## src/rtl/hdmi_pattern_src_pkg.sv

```systemverilog
// Shared definitions for the HDMI pattern source: mode encodings, colour-bar
// table and default 640x480 timing.
package hdmi_pkg;

  typedef enum logic [1:0] {
    MODE_SOLID = 2'd0,
    MODE_BARS  = 2'd1,
    MODE_CHECK = 2'd2,
    MODE_GRAD  = 2'd3
  } mode_e;

  // {R,G,B} masks: white, yellow, cyan, green, magenta, red, blue, black
  localparam logic [2:0] BAR_TABLE [8] = '{
    3'b111, 3'b110, 3'b011, 3'b010, 3'b101, 3'b100, 3'b001, 3'b000
  };

  localparam int DEF_H_ACTIVE = 640;
  localparam int DEF_H_FP     = 16;
  localparam int DEF_H_SYNC   = 96;
  localparam int DEF_H_BP     = 48;
  localparam int DEF_V_ACTIVE = 480;
  localparam int DEF_V_FP     = 10;
  localparam int DEF_V_SYNC   = 2;
  localparam int DEF_V_BP     = 33;

endpackage

```

## src/rtl/hdmi_pattern_src_if.sv

```systemverilog
// Registered video output bus of the pattern source (towards TMDS encoders).
interface hdmi_video_if #(
  parameter int CW = 8
);
  logic          VDE;
  logic [1:0]    CD;
  logic [CW-1:0] R_data;
  logic [CW-1:0] G_data;
  logic [CW-1:0] B_data;
  logic [11:0]   x;
  logic [10:0]   y;
  logic          frame_start;

  modport master (output VDE, CD, R_data, G_data, B_data, x, y, frame_start);
  modport slave  (input  VDE, CD, R_data, G_data, B_data, x, y, frame_start);
endinterface

```

## src/rtl/hdmi_pattern_src_timing_counter.sv

```systemverilog
// Horizontal/vertical raster counters with enable gating plus active/sync
// decode; hs/vs are raw in-window flags, polarity is applied by the user.
module hdmi_timing_counter
  import hdmi_pkg::*;
#(
  parameter int H_ACTIVE = DEF_H_ACTIVE,
  parameter int H_FP     = DEF_H_FP,
  parameter int H_SYNC   = DEF_H_SYNC,
  parameter int H_BP     = DEF_H_BP,
  parameter int V_ACTIVE = DEF_V_ACTIVE,
  parameter int V_FP     = DEF_V_FP,
  parameter int V_SYNC   = DEF_V_SYNC,
  parameter int V_BP     = DEF_V_BP
) (
  input  logic        clk_fast,
  input  logic        rst_n,
  input  logic        en,
  output logic [11:0] h_cnt,
  output logic [10:0] v_cnt,
  output logic        active,
  output logic        hs,
  output logic        vs,
  output logic        frame_wrap
);
  localparam int H_TOTAL = H_ACTIVE + H_FP + H_SYNC + H_BP;
  localparam int V_TOTAL = V_ACTIVE + V_FP + V_SYNC + V_BP;

  logic h_last, v_last;

  assign h_last     = (h_cnt == 12'(H_TOTAL - 1));
  assign v_last     = (v_cnt == 11'(V_TOTAL - 1));
  assign frame_wrap = en & h_last & v_last;

  always_ff @(posedge clk_fast or negedge rst_n) begin
    if (!rst_n) begin
      h_cnt <= '0;
      v_cnt <= '0;
    end else if (en) begin
      if (h_last) begin
        h_cnt <= '0;
        v_cnt <= v_last ? 11'd0 : v_cnt + 11'd1;
      end else begin
        h_cnt <= h_cnt + 12'd1;
      end
    end
  end

  assign active = (h_cnt < 12'(H_ACTIVE)) && (v_cnt < 11'(V_ACTIVE));
  assign hs     = (h_cnt >= 12'(H_ACTIVE + H_FP)) && (h_cnt < 12'(H_ACTIVE + H_FP + H_SYNC));
  assign vs     = (v_cnt >= 11'(V_ACTIVE + V_FP)) && (v_cnt < 11'(V_ACTIVE + V_FP + V_SYNC));

endmodule

```

## src/rtl/hdmi_pattern_src.sv

```systemverilog
// Parametrised video timing + test-pattern source, one-cycle registered output.
// Optional macro HDMI_PAT_SCROLL_EN: per-frame horizontal scroll for checker/gradient.
module hdmi_pattern_src
  import hdmi_pkg::*;
#(
  parameter int H_ACTIVE   = DEF_H_ACTIVE,
  parameter int H_FP       = DEF_H_FP,
  parameter int H_SYNC     = DEF_H_SYNC,
  parameter int H_BP       = DEF_H_BP,
  parameter int V_ACTIVE   = DEF_V_ACTIVE,
  parameter int V_FP       = DEF_V_FP,
  parameter int V_SYNC     = DEF_V_SYNC,
  parameter int V_BP       = DEF_V_BP,
  parameter bit HS_POL     = 1'b0,
  parameter bit VS_POL     = 1'b0,
  parameter int CW         = 8,
  parameter int CHECK_LOG2 = 5
) (
  input  logic            clk_fast,
  input  logic            rst_n,
  input  logic            en,
  input  logic [1:0]      mode,
  input  logic [3*CW-1:0] fg_color,
  hdmi_video_if.master    vid
);
  localparam int H_TOTAL = H_ACTIVE + H_FP + H_SYNC + H_BP;
  localparam int BAR_W   = H_ACTIVE / 8;
  localparam int GW      = (CW > 12) ? CW : 12;

  logic [11:0] h_cnt;
  logic [10:0] v_cnt;
  logic        active, hs, vs, frame_wrap;

  hdmi_timing_counter #(
    .H_ACTIVE(H_ACTIVE), .H_FP(H_FP), .H_SYNC(H_SYNC), .H_BP(H_BP),
    .V_ACTIVE(V_ACTIVE), .V_FP(V_FP), .V_SYNC(V_SYNC), .V_BP(V_BP)
  ) u_timing (
    .clk_fast(clk_fast), .rst_n(rst_n), .en(en),
    .h_cnt(h_cnt), .v_cnt(v_cnt), .active(active),
    .hs(hs), .vs(vs), .frame_wrap(frame_wrap)
  );

  function automatic logic [2:0] sat_inc_bar(input logic [2:0] idx);
    return (idx == 3'd7) ? idx : idx + 3'd1;
  endfunction

  mode_e           mode_sh;
  logic [3*CW-1:0] fg_sh;
  logic [11:0]     bar_pix;
  logic [2:0]      bar_idx;
  logic [11:0]     x_eff;

  // Frame-boundary shadows and the divider-free bar tracker follow the counters.
  always_ff @(posedge clk_fast or negedge rst_n) begin
    if (!rst_n) begin
      mode_sh <= MODE_SOLID;
      fg_sh   <= '0;
      bar_pix <= '0;
      bar_idx <= '0;
    end else if (en) begin
      if (frame_wrap) begin
        mode_sh <= mode_e'(mode);
        fg_sh   <= fg_color;
      end
      if (h_cnt == 12'(H_TOTAL - 1)) begin
        bar_pix <= '0;
        bar_idx <= '0;
      end else if (bar_pix == 12'(BAR_W - 1)) begin
        bar_pix <= '0;
        bar_idx <= sat_inc_bar(bar_idx);
      end else begin
        bar_pix <= bar_pix + 12'd1;
      end
    end
  end

`ifdef HDMI_PAT_SCROLL_EN
  logic [11:0] scroll;

  always_ff @(posedge clk_fast or negedge rst_n) begin
    if (!rst_n) scroll <= '0;
    else if (frame_wrap) scroll <= scroll + 12'd1;
  end

  assign x_eff = h_cnt + scroll;
`else
  assign x_eff = h_cnt;
`endif

  logic [GW-1:0]   xg, yg, xyg;
  logic [2:0]      bar_mask;
  logic [3*CW-1:0] pix_p0;

  assign xg       = GW'(x_eff);
  assign yg       = GW'(v_cnt);
  assign xyg      = xg ^ yg;
  assign bar_mask = BAR_TABLE[bar_idx];

  always_comb begin
    pix_p0 = '0;
    case (mode_sh)
      MODE_SOLID: pix_p0 = fg_sh;
      MODE_BARS:  pix_p0 = {{CW{bar_mask[2]}}, {CW{bar_mask[1]}}, {CW{bar_mask[0]}}};
      MODE_CHECK: pix_p0 = (x_eff[CHECK_LOG2] == v_cnt[CHECK_LOG2]) ? fg_sh : '0;
      MODE_GRAD:  pix_p0 = {xg[CW-1:0], yg[CW-1:0], xyg[CW-1:0]};
      default:    pix_p0 = '0;
    endcase
  end

  logic            vld_p1, fs_p1;
  logic [1:0]      cd_p1;
  logic [3*CW-1:0] rgb_p1;
  logic [11:0]     x_p1;
  logic [10:0]     y_p1;
  logic            show;

  assign show = en & active;

  // p0 -> p1: output register; a paused cycle presents blanking.
  always_ff @(posedge clk_fast or negedge rst_n) begin
    if (!rst_n) begin
      vld_p1 <= 1'b0;
      cd_p1  <= {~VS_POL, ~HS_POL};
      rgb_p1 <= '0;
      x_p1   <= '0;
      y_p1   <= '0;
      fs_p1  <= 1'b0;
    end else begin
      vld_p1 <= show;
      cd_p1  <= {(en & vs) ? VS_POL : ~VS_POL, (en & hs) ? HS_POL : ~HS_POL};
      rgb_p1 <= show ? pix_p0 : '0;
      x_p1   <= show ? h_cnt : '0;
      y_p1   <= show ? v_cnt : '0;
      fs_p1  <= show && (h_cnt == 12'd0) && (v_cnt == 11'd0);
    end
  end

  assign vid.VDE         = vld_p1;
  assign vid.CD          = cd_p1;
  assign vid.R_data      = rgb_p1[3*CW-1:2*CW];
  assign vid.G_data      = rgb_p1[2*CW-1:CW];
  assign vid.B_data      = rgb_p1[CW-1:0];
  assign vid.x           = x_p1;
  assign vid.y           = y_p1;
  assign vid.frame_start = fs_p1;

endmodule

```

## src/flat_wrapper.sv

```systemverilog
// flat-port wrapper written by rule: the top's interface ports become plain ports
module hdmi_pattern_src_flat import hdmi_pkg::*;
#(
  parameter int H_ACTIVE   = DEF_H_ACTIVE,
  parameter int H_FP       = DEF_H_FP,
  parameter int H_SYNC     = DEF_H_SYNC,
  parameter int H_BP       = DEF_H_BP,
  parameter int V_ACTIVE   = DEF_V_ACTIVE,
  parameter int V_FP       = DEF_V_FP,
  parameter int V_SYNC     = DEF_V_SYNC,
  parameter int V_BP       = DEF_V_BP,
  parameter bit HS_POL     = 1'b0,
  parameter bit VS_POL     = 1'b0,
  parameter int CW         = 8,
  parameter int CHECK_LOG2 = 5
)
  (clk_fast, rst_n, en, mode, fg_color, vid_VDE, vid_CD, vid_R_data, vid_G_data, vid_B_data, vid_x, vid_y, vid_frame_start);
  hdmi_video_if #(.CW(CW)) vid_i ();
  input  logic clk_fast;
  input  logic rst_n;
  input  logic en;
  input  logic [1:0] mode;
  input  logic [3*CW-1:0] fg_color;
  output wire logic [$bits(vid_i.VDE)-1:0] vid_VDE;
  output wire logic [$bits(vid_i.CD)-1:0] vid_CD;
  output wire logic [$bits(vid_i.R_data)-1:0] vid_R_data;
  output wire logic [$bits(vid_i.G_data)-1:0] vid_G_data;
  output wire logic [$bits(vid_i.B_data)-1:0] vid_B_data;
  output wire logic [$bits(vid_i.x)-1:0] vid_x;
  output wire logic [$bits(vid_i.y)-1:0] vid_y;
  output wire logic [$bits(vid_i.frame_start)-1:0] vid_frame_start;
  assign vid_VDE = vid_i.VDE;
  assign vid_CD = vid_i.CD;
  assign vid_R_data = vid_i.R_data;
  assign vid_G_data = vid_i.G_data;
  assign vid_B_data = vid_i.B_data;
  assign vid_x = vid_i.x;
  assign vid_y = vid_i.y;
  assign vid_frame_start = vid_i.frame_start;
  hdmi_pattern_src #(.H_ACTIVE(H_ACTIVE), .H_FP(H_FP), .H_SYNC(H_SYNC), .H_BP(H_BP), .V_ACTIVE(V_ACTIVE), .V_FP(V_FP), .V_SYNC(V_SYNC), .V_BP(V_BP), .HS_POL(HS_POL), .VS_POL(VS_POL), .CW(CW), .CHECK_LOG2(CHECK_LOG2)) u_core (.clk_fast(clk_fast), .rst_n(rst_n), .en(en), .mode(mode), .fg_color(fg_color), .vid(vid_i));
endmodule
```

## config.mk

```make
export PLATFORM = ihp-sg13g2
export DESIGN_NAME = hdmi_pattern_src_flat
export DESIGN_NICKNAME = d
export VERILOG_FILES = /design/src/rtl/hdmi_pattern_src_pkg.sv /design/src/rtl/hdmi_pattern_src_if.sv /design/src/rtl/hdmi_pattern_src_timing_counter.sv /design/src/rtl/hdmi_pattern_src.sv /design/src/flat_wrapper.sv
export SDC_FILE = /design/constraint.sdc
export NUM_CORES = 1
export LEC_CHECK = 0
export ABC_CLOCK_PERIOD_IN_PS = 1200
export BUFFER_PORTS_ARGS = -buffer_cell sg13g2_buf_2
export CAP_MARGIN = 20
export CORE_ASPECT_RATIO = 0.7
export CORE_MARGIN = 20
export CORE_UTILIZATION = 50
export CTS_CLUSTER_SIZE = 6
export DETAILED_ROUTE_END_ITERATION = 10
export PLACE_DENSITY = 0.77
export SYNTH_ARGS = -nofsm -noshare
export SYNTH_HDL_FRONTEND = slang
export SYNTH_SLANG_ARGS = --single-unit
```

## constraint.sdc

```tcl
create_clock -name clk_fast -period 1.2 [get_ports clk_fast]
set_input_delay 0.06 -clock clk_fast [delete_from_list [all_inputs] [get_ports clk_fast]]
set_output_delay 0.06 -clock clk_fast [all_outputs]
set_load 0.02 [all_outputs]
```

Yosys cells after proc, flatten, opt, wreduce, memory -nomap -nowiden. Memory sizes are Yosys's and may differ from the RTL's. Index checks and enable logic that the tools add are counted.

Add/subtract/negate cells: 4. Multiply operators: 0. Div/mod/pow operators: 0. $lt $le $gt $ge: 7. Equality and inequality tests: 9. Shift-type cells: 0. Mux-type cells: 16. Bitwise logic cells: 7. Reductions and logical operators: 12.

Operators with widths (number): $pmux 24 s4 (1); $mux 12 (4); $mux 24 (2); $add 12x1->12 const B (2); $lt 12x10->1 const B (2); $lt 11x9->1 const B (2); $mux 11 (2); $mux 3 (5); $eq 12x10->1 const B (1); $eq 12x7->1 const B (1); $ge 12x10->1 const B (1); $logic_not 12->1 (1); $add 11x1->11 const B (1); $eq 11x10->1 const B (1); $ge 11x9->1 const B (1); $logic_not 11->1 (1); $xor 8x8->8 (1); $and 1x1->1 (5); $logic_and 1x1->1 (5); $eq 2x2->1 const B (2); $ge 4x4->1 const B (1); $not 3->4 (1); $reduce_and 2->1 (2); $add 3x1->3 const B (1); 8 further kinds (9).

Register bits after elaboration: 115. Latch bits: 0. Bits in writable memories: 0. Memory bits (read-only): 24. Output and inout port bits: 51. Logic and storage cells: 68. Memories: 1.

Memory list: (no name shown) (words 8, width 3, rd ports 1, clocked after memory_dff 0, wr ports 0, RTL line hdmi_pattern_src.sv:97) `assign bar_mask = BAR_TABLE[bar_idx];`.

Logic depth before layout (Yosys ltp). Gate-level depths: netlist (run 1).

Word-level depth: 6. Gate-level depth with buffers: 9. Gate-level depth less buffers: 5.

Hierarchy. From an unflattened synthesis (run 1), not the netlist that was laid out.

Cells, all modules: 440. Area total of the unflattened synthesis: 9077.1 um^2.

Modules (own cells, without submodules): hdmi_pattern_src (instances 1, cells an instance 327, area an instance 7006.9 um^2, sequential area each 4507.0 um^2); hdmi_timing_counter (instances 1, cells an instance 113, area an instance 2070.1 um^2, sequential area each 1126.7 um^2).

Worst setup path before layout (run 1). No wires, ideal clock.

Kind: register to register. From: register u_core.u_timing.h_cnt[7]. To: register u_core.fg_sh[4]. Arrival: 1.149 ns. Path slack: -0.071 ns. Stages on the path, launching flop included: 10. Buffers on the path: 4. Period minus slack after synthesis: 1.271 ns. Cell sequence: dfrbpq_1 > buf_4 > nor3_2 > and4_1 > buf_8 > nand2_2 > nor2_1 > buf_4 > buf_8 > mux2_1.

Word-level cells in the longest chain between the ends: 4.

RTL lines: start: declaration (RTL line hdmi_pattern_src_timing_counter.sv:18) `output logic [11:0] h_cnt,`; start signal: assignment (RTL line hdmi_pattern_src_timing_counter.sv:43) `h_cnt <= h_cnt + 12'd1;`; $eq 12x10->1 (RTL line hdmi_pattern_src_timing_counter.sv:30) `assign h_last = (h_cnt == 12'(H_TOTAL - 1));`; $and 1x1->1 (2 in a row) (RTL line hdmi_pattern_src_timing_counter.sv:32) `assign frame_wrap = en & h_last & v_last;`; $reduce_and 2->1 (no line); end signal: assignment (RTL line hdmi_pattern_src.sv:63) `fg_sh <= fg_color;`; end: declaration (RTL line hdmi_pattern_src.sv:48) `logic [3*CW-1:0] fg_sh;`.

Every way passes these cells. A chain may end at the register's enable or synchronous reset.

Final worst setup path (run 1).
From: register u_core.u_timing.v_cnt[0]. To: register u_core.fg_sh[22].

Word-level cells in the longest chain between the ends: 3.

RTL lines: start: declaration (RTL line hdmi_pattern_src_timing_counter.sv:19) `output logic [10:0] v_cnt,`; start signal: assignment (RTL line hdmi_pattern_src_timing_counter.sv:41) `v_cnt <= v_last ? 11'd0 : v_cnt + 11'd1;`; $eq 11x10->1 (RTL line hdmi_pattern_src_timing_counter.sv:31) `assign v_last = (v_cnt == 11'(V_TOTAL - 1));`; $and 1x1->1 (RTL line hdmi_pattern_src_timing_counter.sv:32); $reduce_and 2->1 (no line).

Every way passes these cells.

==> metrics.md, run 1 <==
| Metric | Value |
|---|---|
| Status | finished with violations |
| Failing checks | max-fanout violations, negative setup slack |
| Final Cycle Share | 1.01 |
| Fmax | a little over 800 MHz |
| Starting Density | 0.525 |
| Syn Std Cell Area | 8800 um^2 |
| Min setup slack post-route | -0.00691 ns |
| Via Count | slightly below 4k |
| Worst slew pin tran | slightly above 0.4 ns |
| Peak VDD IR | around 0.021 V |
| Hold Path Stages | 3 |
| WHS Endpoint | u_core.u_timing.h_cnt[4] |
| Seq/Total Area, Yosys | 0.618 |
| Multi-input logic area | 3040 um^2 |
| Arr. time, crit path | between 1 and 1.5 ns |
| Total clock buffers created by CTS | 17 |
| Hold_sp | en |
| Setup violations, final | 3 |
| Post-Route Skew | between 0.004 and 0.005 ns |
| Tightest Hold Check Type | input port to flop |
| Largest cells by area after synthesis | dfrbpq_1 (62%), mux2_1 (5.4%), nor2_1 (4.3%) |
| Internal Pwr Total | roughly 0.0077 W |
| H-tree depth | 4 |
| LEAKAGE | approximately 420 nW |
| GRT Residual Overflow | 0 |
| R2R setup slack | -0.007 ns |
| CP Class | flop to flop |
| RR Endpoint | u_core.fg_sh[22] |
| GPL Wtd Cong | 0.513 |
| Die Width | 199 um |
| Simple-gate share of the synthesized area | 0.168 |
| Synth area leader | dfrbpq_1 |
| Hold Vio Cnt, Final | 0 |
| Number of DRC markers in iteration 0 | 261 |
| Reg area | ~5400 um^2 |
| Final Slew Violations | 0 |
| Final Util | 0.690 |
| Required @ worst endpoint | between 1 and 1.5 ns |
| Routed Wire Length | between 15000 and 20000 um |
| Distinct cells, synth | 33 |
| Pins over their fanout limit | 1 |
| Sw Ratio | 0.173 |
| Largest net degree at the start of global routing | 17 |
| XOR/XNOR Fraction of Synth Area | 0.0643 |
| RSZ-0062 raised after global routing | true |
| Top FF cell, synth | dfrbpq_1 |
| Max-cap violations | 0 |
| Worst r2r src | u_core.u_timing.v_cnt[0] |
| Layout overhead on the synthesized area | 31.5% |
| Filler Cell Count | 716 |
| Largest family of logic cells by synthesized area | simple AND/OR/NAND/NOR gates |
| Yosys reg bits | between 100 and 150 |
| Sequential share of power | 0.584 |
| Cells after Synth | roughly 420 |
| Avg Inst Size Synth | about 21 um^2 |
| TritonCTS clock tree | done |
| Vias per cell | about 6.2 |
| DR WL/cell | 29.1 um |
| Fin Setup TNS | -0.0173 ns |
| Clock transition at path regs | around 0.030 ns |
| Synth top area share | 0.618 |
| Compound-Gate Fraction of Synth Area | 0.0495 |
| Final net count | 664 |
| Post-DRT Antenna Nets | 0 |
| Tap Count | 0 |
| Global-route usage over all layers | 0.0799 |
| Critical Path Sink Type | flop |
| CP startpoint kind | flop |
| Share of cells above drive strength 1 | 0.215 |
| DP HPWL | between 10000 and 15000 um |
| Combinational power share | 0.093 |
| Post-synthesis mux area share | 0.0536 |
| First-pass GRT wire length | about 27000 um |
| DRT Pass-1 Iters | 4 |
| Die area | 30000 um^2 |
| Max Fanout on Critical Path | 5 |
| Diode count | 0 |
| Die height | 151 um |
| Core Area | approximately 17000 um^2 |
| Root buf cell | buf_8 |
| Ports | 80 |
| Post-route DRC | 0 |
| Power Dens Cells | around 800 nW/um^2 |
| CTS sink cnt | ~110 |
| Clock Latency Late Sink | approximately 0.30 ns |
| Port bufs | 75 |
| Share of total power in the clock network | 0.324 |
| Row count | 28 |
| Clock Path Buffers | 2 |
| Synth warn | 1 |
| Worst R2R Path Depth | 6 |
| Rel. slew slack | 0.839 |
| Final min period | about 1.2 ns |
| Vias in the first global route | a little under 4k |
| Switching pwr | about 0.0016 W |
| Initial antenna violation count | 0 |
## power by group through the flow
stage                     combinational (W)  clock, W  sequential (W)
final                              0.000860   0.00301         0.00543
after global routing               0.000924   0.00317         0.00544
after CTS                          0.000794   0.00305         0.00541
after detailed placement           0.000715         0         0.00546
after global placement             0.000688         0         0.00544
after floorplan                    0.000462         0         0.00546
## worst max path at each step
stage | slack (ns) | end | cells after the start | from
floorplan | -0.07 | u_core.u_timing.v_cnt[7] | 7 | u_core.u_timing.h_cnt[1]
global placement | 0.01 | u_core.u_timing.v_cnt[7] | 6 | u_core.u_timing.v_cnt[0]
detailed placement | -0.06 | u_core.rgb_p1[15] | 7 | u_core.u_timing.h_cnt[5]
CTS | 0.004 | u_core.u_timing.v_cnt[7] | 6 | u_core.u_timing.v_cnt[0]
global route | -0.07 | u_core.mode_sh[1] | 6 | u_core.u_timing.v_cnt[0]
finish | -0.007 | u_core.fg_sh[22] | 6 | u_core.u_timing.v_cnt[0]
## repair_timing
| action | CTS | global route |
|---|---|---|
| hold buffers | 26 | 0 |
| pin swaps | 3 | 11 |
| setup buffers | 2 | 17 |
| gates resized for setup | 5 | 37 |
| hold endpoints to repair | 26 | 0 |
| setup endpoints to repair | 20 | 71 |
## cells in the final DEF, fill, tap and decap left out, types with 4 or more instances in the layout
master and instances:
and2_1 21, dfrbpq_1 107, a22oi_1 8, buf_2 84
xnor2_1 23, xor2_1 16, mux2_1 26, nor2_1 51
nand3_1 10, nor4_2 5, o21ai_1 6, dfrbpq_2 4
tielo 4, a221oi_1 16, dlygate4sd3_1 26, nor3_1 11
buf_8 10, nand2_1 25, buf_1 97, inv_1 13
nand4_1 16, buf_16 18
## cell type report
type	count	area share
clock buffer	17	0.0648
clock inverter	1	0.000470
inverter	12	0.00564
multi-input combinational	268	0.263
sequential	111	0.471
tie	4	0.00251
timing repair buffer	221	0.193
## cells in the mapped netlist (all sizes together), types with 3 or more instances
master	instances
dfrbpq	111
nor2	52
buf	30
nand2	28
mux2	26
xnor2	23
and2	22
a221oi	16
nand4	16
xor2	16
nor3	14
inv	12
nand3	10
a22oi	8
nor4	8
o21ai	6
and4	5
a21oi	4
nand2b	3
## per-stage QoR
step | total power [W] | instance area, um^2 | setup slack (ns) | instances | hold slack, ns
floorplan | 0.00592 | 8880 | -0.0704 | 425 | 0.157
global placement | 0.00613 | 9980 | 0.0132 | 571 | 0.249
detailed placement | 0.00617 | 9990 | -0.0624 | 572 | 0.250
CTS | 0.00926 | 11200 | 0.00440 | 618 | 0.0233
global route | 0.00954 | 11600 | -0.0728 | 634 | 0.0264
finish | 0.00930 | 11600 | -0.00691 | 634 | 0.0256
## flip-flops by register name (all words and copies together) (netlist names)
register,count
u_core.u_timing.v_cnt,11
u_core.bar_pix,12
u_core.mode_sh,2
u_core.u_timing.h_cnt,12
u_core.rgb_p1,24
u_core.vid.frame_start,1
u_core.bar_idx,3
u_core.vid.VDE,1
u_core.vid.x,10
u_core.vid.CD,2
u_core.vid.y,9
u_core.fg_sh,24
## logic make-up (layout without fill, tap and decap cells)
kind of cell              count (synthesis)  in the layout
AOI/OAI and AO/OA                        36             36
xor gates and xnor gates                 39             39
buffers and inverters                    42            251
DFF                                     111            111
muxes                                    26             26
other                                     1              4
and+or+nand+nor                         167            167
## metal layers
layer	GRT usage	vias up	routed length, um
Metal1	-	1965	-
Metal4	0.00170	0	866
Metal3	0.128	141	8110
Metal2	0.199	1852	9490
Metal5	0	-	0
## critical path, stage by stage, from the launching register on
cell and delay, ns:
dfrbpq_2 0.19, nor4_2 0.16, nand4_1 0.20, nor2_2 0.17, buf_8 0.12, buf_1 0.08, mux2_1 0.16
(Power assumes the default switching activity.)
==> run 2, diff against run 1 <==
--- a/config.mk
+++ b/config.mk
@@ -13,7 +13,7 @@
 export CORE_UTILIZATION = 50
 export CTS_CLUSTER_SIZE = 6
 export DETAILED_ROUTE_END_ITERATION = 10
-export PLACE_DENSITY = 0.77
+export PLACE_DENSITY = 0.75
 export SYNTH_ARGS = -nofsm -noshare
 export SYNTH_HDL_FRONTEND = slang
 export SYNTH_SLANG_ARGS = --single-unit
==> run 2 against run 1 <==
Effect of this change:
- the flow finishes with violations (max-fanout violations)
- via count fell by 4.8%
- power down 0.97%
- largest power group unchanged
- cell count shrank 2.4%
- cell area is 2.1% lower
- non-clock buffer count down 15
- core utilization down 1.5 points
==> metrics.md, run 2 (synthesized netlist as in run 1, its figures left out) <==
| Metric | Value |
|---|---|
| Pre-CTS setup slack | -0.00398 ns (was -0.0624 ns) |
| Wl on Metal2 | 8790 um (was 9490 um) |
| Cell family with most CP delay | simple AND/OR/NAND/NOR gates (unchanged) |
| Peak VDD IR | 0.00835 V (was 0.0206 V) |
| Final instance area | 11300 um^2 (was 11600 um^2) |
| Via Count | 3769 (was 3958) |
| H-tree depth | 4 (unchanged) |
| Share of cells above drive strength 1 | 0.220 (was 0.215) |
| TritonCTS clock tree | done (unchanged) |
| Overall power | 0.00921 W (was 0.00930 W) |
| WL Metal3 | 8040 um (was 8110 um) |
| Pins over their fanout limit | 1 (unchanged) |
| Critical Path Sink Type | flop (unchanged) |
| Metal4 WL | 684 um (was 866 um) |
| Max-cap violations | 0 (unchanged) |
| Initial antenna violation count | 0 (unchanged) |
| Vias per cell | 6.09 (was 6.24) |
| Most frequent cells in the layout | dfrbpq_1 (109), buf_2 (94), buf_1 (79), nor2_1 (51) (was dfrbpq_1 (107), buf_1 (97), buf_2 (84), nor2_1 (51)) |
| Required @ worst endpoint | 1.37 ns (was 1.38 ns) |
| Die area | 30000 um^2 (unchanged) |
| GPL Wtd Cong | 0.501 (was 0.513) |
| Die Width | 199 um (unchanged) |
| CP Class | flop to flop (unchanged) |
| Tightest Hold Check Type | input port to flop (unchanged) |
| Final Slew Violations | 0 (unchanged) |
| Worst slew pin tran | 0.333 ns (was 0.403 ns) |
| Setup violations, final | 0 (was 3) |
| Vias in the first global route | 3925 (was 3942) |
| Rel. slew slack | 0.867 (was 0.839) |
| CP startpoint kind | flop (unchanged) |
| Post-DRT Antenna Nets | 0 (unchanged) |
| Post-route DRC | 0 (unchanged) |
| Layout overhead on the synthesized area | 28.7% (was 31.5%) |
| WP buf/inv | 3 (was 2) |
| Total clock buffers created by CTS | 17 (unchanged) |
| Final net count | 649 (was 664) |
| Final Util | 0.675 (was 0.690) |
| Clock transition at path regs | 0.03 ns (about the same) |
| LEAKAGE | 432 nW (was 423 nW) |
| DP Area | 9980 um^2 (was 9990 um^2) |
| Routed Wire Length | 17500 um (was 18500 um) |
| Hold Vio Cnt, Final | 0 (unchanged) |
| First-pass GRT wire length | 27100 um (was 26700 um) |
| Tap Count | 0 (unchanged) |
| GRT Residual Overflow | 0 (unchanged) |
| Failing checks | max-fanout violations (was max-fanout violations, negative setup slack) |
| Post-Route Skew | 0.0117 ns (was 0.00471 ns) |
| Final min period | 1.16 ns (was 1.21 ns) |
| R2R setup slack | 0.04 ns (was -0.007 ns) |
| CTS sink cnt | 111 (unchanged) |
| Critical Path, Cell by Cell | nor4_2, nand4_1, buf_2, nor2_2, buf_8, buf_8, mux2_1 (was nor4_2, nand4_1, nor2_2, buf_8, buf_1, mux2_1) |
| Starting Density | 0.525 (unchanged) |
| Core Area | 16800 um^2 (unchanged) |
| Power Dens Cells | 813 nW/um^2 (was 803 nW/um^2) |
| CP max stage delay | 0.20 ns (about the same) |
| DRT Pass-1 Iters | 4 (unchanged) |
| Status | finished with violations (unchanged) |
| Clock Latency Late Sink | 0.30 ns (about the same) |
| Number of DRC markers in iteration 0 | 229 (was 261) |
| Biggest regs | u_core.fg_sh: 24 flops, u_core.rgb_p1: 24 flops (unchanged) |
| Arr. time, crit path | 1.34 ns (was 1.39 ns) |
| Port bufs | 75 (unchanged) |
| Row count | 28 (unchanged) |
| Fmax | 862 MHz (was 829 MHz) |
| CP max-delay cell | dfrbpq_2 (was nand4_1) |
| Largest net degree at the start of global routing | 17 (unchanged) |
| Clock Path Buffers | 2 (unchanged) |
| Max Fanout on Critical Path | 7 (was 5) |
| Ports | 80 (unchanged) |
| Crit-path most repeated cell | buf_8 |
| Global-route usage over all layers | 0.0801 (was 0.0799) |
| DR WL/cell | 28.3 um (was 29.1 um) |
| Die height | 151 um (unchanged) |
| Filler Cell Count | 735 (was 716) |
| Diode count | 0 (unchanged) |
| Final Cycle Share | 0.967 (was 1.01) |
| Root buf cell | buf_8 (unchanged) |
| DP HPWL | 13000 um (was 13100 um) |
| Min setup slack post-route | 0.0397 ns (was -0.00691 ns) |
| Commonest non-fill, non-tap cell in the layout | dfrbpq_1 (unchanged) |
run 2: worst paths after layout:
check / startpoint / end / cells past startpoint
max: u_core.u_timing.v_cnt[0] / u_core.fg_sh[15] / 7
min: en / u_core.vid.CD[0] / 3
max reg2reg: u_core.u_timing.v_cnt[0] / u_core.fg_sh[15] / 7
min reg2reg: u_core.u_timing.v_cnt[10] / u_core.u_timing.v_cnt[10] / 1
max in group asynchronous: rst_n / u_core.fg_sh[15] / 3
min in group asynchronous: rst_n / u_core.u_timing.h_cnt[0] / 2
run 2: repair_timing:
item,4_1_cts,5_1_grt
gates cloned,0,0
pin swaps,1,8
setup endpoints to repair,30,60
resized for setup,4,15
hold buffers,26,0
hold endpoints to repair,26,0
setup buffers,2,5
run 2: stage by stage:
stage | instances | hold WS, ns | TNS (ns)
5_1_grt | 619 | 0.0165 | -0.0805
2_1_floorplan | 425 | 0.157 | -0.499
3_3_place_gp | 568 | 0.249 | 0
3_5_place_dp | 568 | 0.249 | -0.00687
4_1_cts | 614 | 0.00482 | 0
6_report | 619 | 0.0247 | 0
run 2: area by class of cell:
cell class / instances / area [um^2] / share of cell area
clock inverters: 1 / 5.44 / 0.000481
multi-input cells: 268 / 3040 / 0.268
inverters: 12 / 65.3 / 0.00577
tie cells: 4 / 29.0 / 0.00256
clock buffers: 17 / 749 / 0.0662
repair buffers: 206 / 2000 / 0.176
flip-flops and latches: 111 / 5440 / 0.481
run 2: routing by layer:
| layer | GRT usage | share of wire | vias to the layer above |
|---|---|---|---|
| Metal4 | 0 | 0.039 | 0 |
| Metal2 | 0.195 | 0.50 | 1721 |
| Metal3 | 0.134 | 0.46 | 107 |
| Metal5 | 0 | 0 | - |
| Metal1 | - | - | 1941 |
run 2: where the power goes:
part           total, W  switching [W]  internal [W]
sequential      0.00543       0.000126       0.00530
combinational  0.000782       0.000438      0.000345
clock           0.00300       0.000999       0.00200
run 2: worst min-delay path: stages:
cell     delay (ns)
buf_2          0.10
nand4_1        0.07
nor3_1         0.05
==> run 3, diff against run 2 <==
--- a/config.mk
+++ b/config.mk
@@ -8,12 +8,13 @@
 export ABC_CLOCK_PERIOD_IN_PS = 1200
 export BUFFER_PORTS_ARGS = -buffer_cell sg13g2_buf_2
 export CAP_MARGIN = 20
-export CORE_ASPECT_RATIO = 0.7
+export CORE_ASPECT_RATIO = 1.2
 export CORE_MARGIN = 20
-export CORE_UTILIZATION = 50
+export CORE_UTILIZATION = 52
+export CTS_BUF_LIST = sg13g2_buf_8
 export CTS_CLUSTER_SIZE = 6
 export DETAILED_ROUTE_END_ITERATION = 10
-export PLACE_DENSITY = 0.75
+export PLACE_DENSITY = 0.78
 export SYNTH_ARGS = -nofsm -noshare
 export SYNTH_HDL_FRONTEND = slang
 export SYNTH_SLANG_ARGS = --single-unit
==> run 3 against run 2 <==
Effect of this change:
- the run still ends with max-fanout violations unresolved
- register-to-register slack worse by 0.03 ns
- hold slack worse by 0.0077 ns
- global-route usage is 0.079 points lower
- clock-buffer cell count stayed put
- clock power is 38% lower
- fmax is 2.7% lower
- non-clock buffer count is 14 lower
- critical endpoint is now u_core.fg_sh[18]
- largest power group unchanged
==> metrics.md, run 3 (synthesized netlist as in run 1, its figures left out) <==
| Metric | Value |
|---|---|
| Max Fanout on Critical Path | 8 (was 7) |
| Root buf cell | buf_8 (unchanged) |
| GRT Residual Overflow | 0 (unchanged) |
| Routed Wire Length | 17300 um (was 17500 um) |
| Clock Latency Late Sink | 0.24 ns (was 0.30 ns) |
| Number of DRC markers in iteration 0 | 252 (was 229) |
| Critical Path Sink Type | flop (unchanged) |
| Tightest Hold Check Type | input port to flop (unchanged) |
| Global-route usage over all layers | 0.0793 (was 0.0801) |
| DR WL/cell | 28.5 um (was 28.3 um) |
| Multi-input logic area | 3010 um^2 (was 3040 um^2) |
| Fin Setup TNS | 0 ns (unchanged) |
| Final min period | 1.19 ns (was 1.16 ns) |
| Status | finished with violations (unchanged) |
| Port bufs | 75 (unchanged) |
| WHS Endpoint | u_core.fg_sh[14] (was u_core.vid.CD[0]) |
| LEAKAGE | 410 nW (was 432 nW) |
| GPL Wtd Cong | 0.534 (was 0.501) |
| R2R setup slack | 0.008 ns (was 0.04 ns) |
| Peak VDD IR | 0.0106 V (was 0.00835 V) |
| Die Width | 159 um (was 199 um) |
| Most frequent cells in the layout | dfrbpq_1 (108), buf_2 (90), buf_1 (81), nor2_1 (51), nand2_1 (27) (was dfrbpq_1 (109), buf_2 (94), buf_1 (79), nor2_1 (51)) |
| Dpl cells | 566 (was 568) |
| CP max stage delay | 0.22 ns (was 0.20 ns) |
| Post-DRT Antenna Nets | 0 (unchanged) |
| Pins over their fanout limit | 1 (unchanged) |
| Final Slew Violations | 0 (unchanged) |
| Hold_sp | fg_color[14] (was en) |
| Share of cells above drive strength 1 | 0.226 (was 0.220) |
| DP HPWL | 13200 um (was 13000 um) |
| CP startpoint kind | flop (unchanged) |
| Hold Vio Cnt, Final | 0 (unchanged) |
| Commonest non-fill, non-tap cell in the layout | dfrbpq_1 (unchanged) |
| Via Count | 3813 (was 3769) |
| Arr. time, crit path | 1.30 ns (was 1.34 ns) |
| Reg area | 5440 um^2 (about the same) |
| Total clock buffers created by CTS | 17 (unchanged) |
| CP Class | flop to flop (unchanged) |
| Worst R2R Path Depth | 6 (was 7) |
| Rel. slew slack | 0.868 (was 0.867) |
| CTS sink cnt | 111 (unchanged) |
| RR Endpoint | u_core.fg_sh[18] (was u_core.fg_sh[15]) |
| Die area | 29000 um^2 (was 30000 um^2) |
| Setup violations, final | 0 (unchanged) |
| Final Cycle Share | 0.993 (was 0.967) |
| H-tree depth | 4 (unchanged) |
| Row count | 36 (was 28) |
| Largest net degree at the start of global routing | 17 (unchanged) |
| Filler Cell Count | 723 (was 735) |
| Worst r2r src | u_core.u_timing.v_cnt[7] (was u_core.u_timing.v_cnt[0]) |
| Clock Path Buffers | 2 (unchanged) |
| Worst slew pin tran | 0.332 ns (was 0.333 ns) |
| Layout overhead on the synthesized area | 22.7% (was 28.7%) |
| Clock transition at path regs | 0.03 ns (about the same) |
| Final non-filler cell total | 605 (was 619) |
| Post-Route Skew | 0.00868 ns (was 0.0117 ns) |
| Initial antenna violation count | 0 (unchanged) |
| Die height | 183 um (was 151 um) |
| Final net count | 635 (was 649) |
| Vias in the first global route | 3743 (was 3925) |
| Critical Path, Cell by Cell | nor4_1, nand4_1, nor2_2, buf_8, buf_16, mux2_1 (was nor4_2, nand4_1, buf_2, nor2_2, buf_8, buf_8, mux2_1) |
| Vias per cell | 6.30 (was 6.09) |
| Failing checks | max-fanout violations (unchanged) |
| Fin Hold WS | 0.0171 ns (was 0.0247 ns) |
| Starting Density | 0.545 (was 0.525) |
| TritonCTS clock tree | done (unchanged) |
| Max-cap violations | 0 (unchanged) |
| Tap Count | 0 (unchanged) |
| Ports | 80 (unchanged) |
| CP max-delay cell | nor4_1 (was dfrbpq_2) |
| Biggest regs | u_core.fg_sh: 24 flops, u_core.rgb_p1: 24 flops (unchanged) |
| RSZ-0062 raised after global routing | true |
| Post-route DRC | 0 (unchanged) |
| Required @ worst endpoint | 1.31 ns (was 1.37 ns) |
| Diode count | 0 (unchanged) |
| First-pass GRT wire length | 25700 um (was 27100 um) |
| Core Area | 16100 um^2 (was 16800 um^2) |
| Hold Path Stages | 2 (was 3) |
| DRT Pass-1 Iters | 5 (was 4) |
| Power Dens Cells | 748 nW/um^2 (was 813 nW/um^2) |
| Fmax | 839 MHz (was 862 MHz) |
## run 3: critical path: cells and delay by family, from the launching register on
family | cells | cell delay (ns)
and+or+nand+nor | 3 | 0.52
DFF | 1 | 0.20
buffers and inverters | 2 | 0.19
muxes | 1 | 0.16
## run 3: power breakdown
group	internal [W]	switching, W
logic	0.000326	0.000482
registers	0.00530	0.000108
clock network	0.00103	0.000821
## run 3: what timing repair did
| item | 4_1_cts | 5_1_grt |
|---|---|---|
| endpoints found under the hold margin | 4 | 2 |
| pin swaps | 3 | 10 |
| setup buffers | 4 | 11 |
| setup endpoints to repair | 55 | 78 |
| gates resized for setup | 3 | 31 |
| hold buffers | 4 | 2 |
## run 3: final cells by class
type                    instances  share of cell area
clock buffers                  17              0.0371
multi-input cells             268               0.279
tie cells                       4             0.00269
flip-flops and latches        111               0.504
inverters                      12             0.00605
repair buffers                192               0.171
clock inverters                 1            0.000504
## run 3: worst max-delay path by stage
| stage | startpoint | endpoint | slack, ns | cells past startpoint |
|---|---|---|---|---|
| after CTS | u_core.u_timing.v_cnt[6] | u_core.rgb_p1[10] | -0.007 | 7 |
| after detailed placement | u_core.u_timing.v_cnt[6] | u_core.rgb_p1[10] | -0.10 | 6 |
| after global routing | u_core.u_timing.v_cnt[7] | u_core.fg_sh[15] | -0.1 | 6 |
| after global placement | u_core.u_timing.v_cnt[6] | u_core.rgb_p1[11] | -0.05 | 6 |
| final | u_core.u_timing.v_cnt[7] | u_core.fg_sh[18] | 0.008 | 6 |
| after floorplan | u_core.u_timing.h_cnt[1] | u_core.u_timing.v_cnt[7] | -0.07 | 7 |
## run 3: layer usage
metal	global-route usage	wire length (um)
Metal4	0.00252	1030
Metal3	0.115	6890
Metal5	0	23
Metal2	0.212	9330
## run 3: per-stage QoR
stage          power (W)  worst slack (ns)  instance area [um^2]  utilization
2_1_floorplan    0.00592           -0.0704                  8880            -
3_3_place_gp     0.00618           -0.0482                  9930        0.615
3_5_place_dp     0.00622            -0.101                  9930        0.615
4_1_cts          0.00808          -0.00687                 10500        0.650
5_1_grt          0.00831           -0.0977                 10800        0.669
6_report         0.00807           0.00796                 10800        0.669
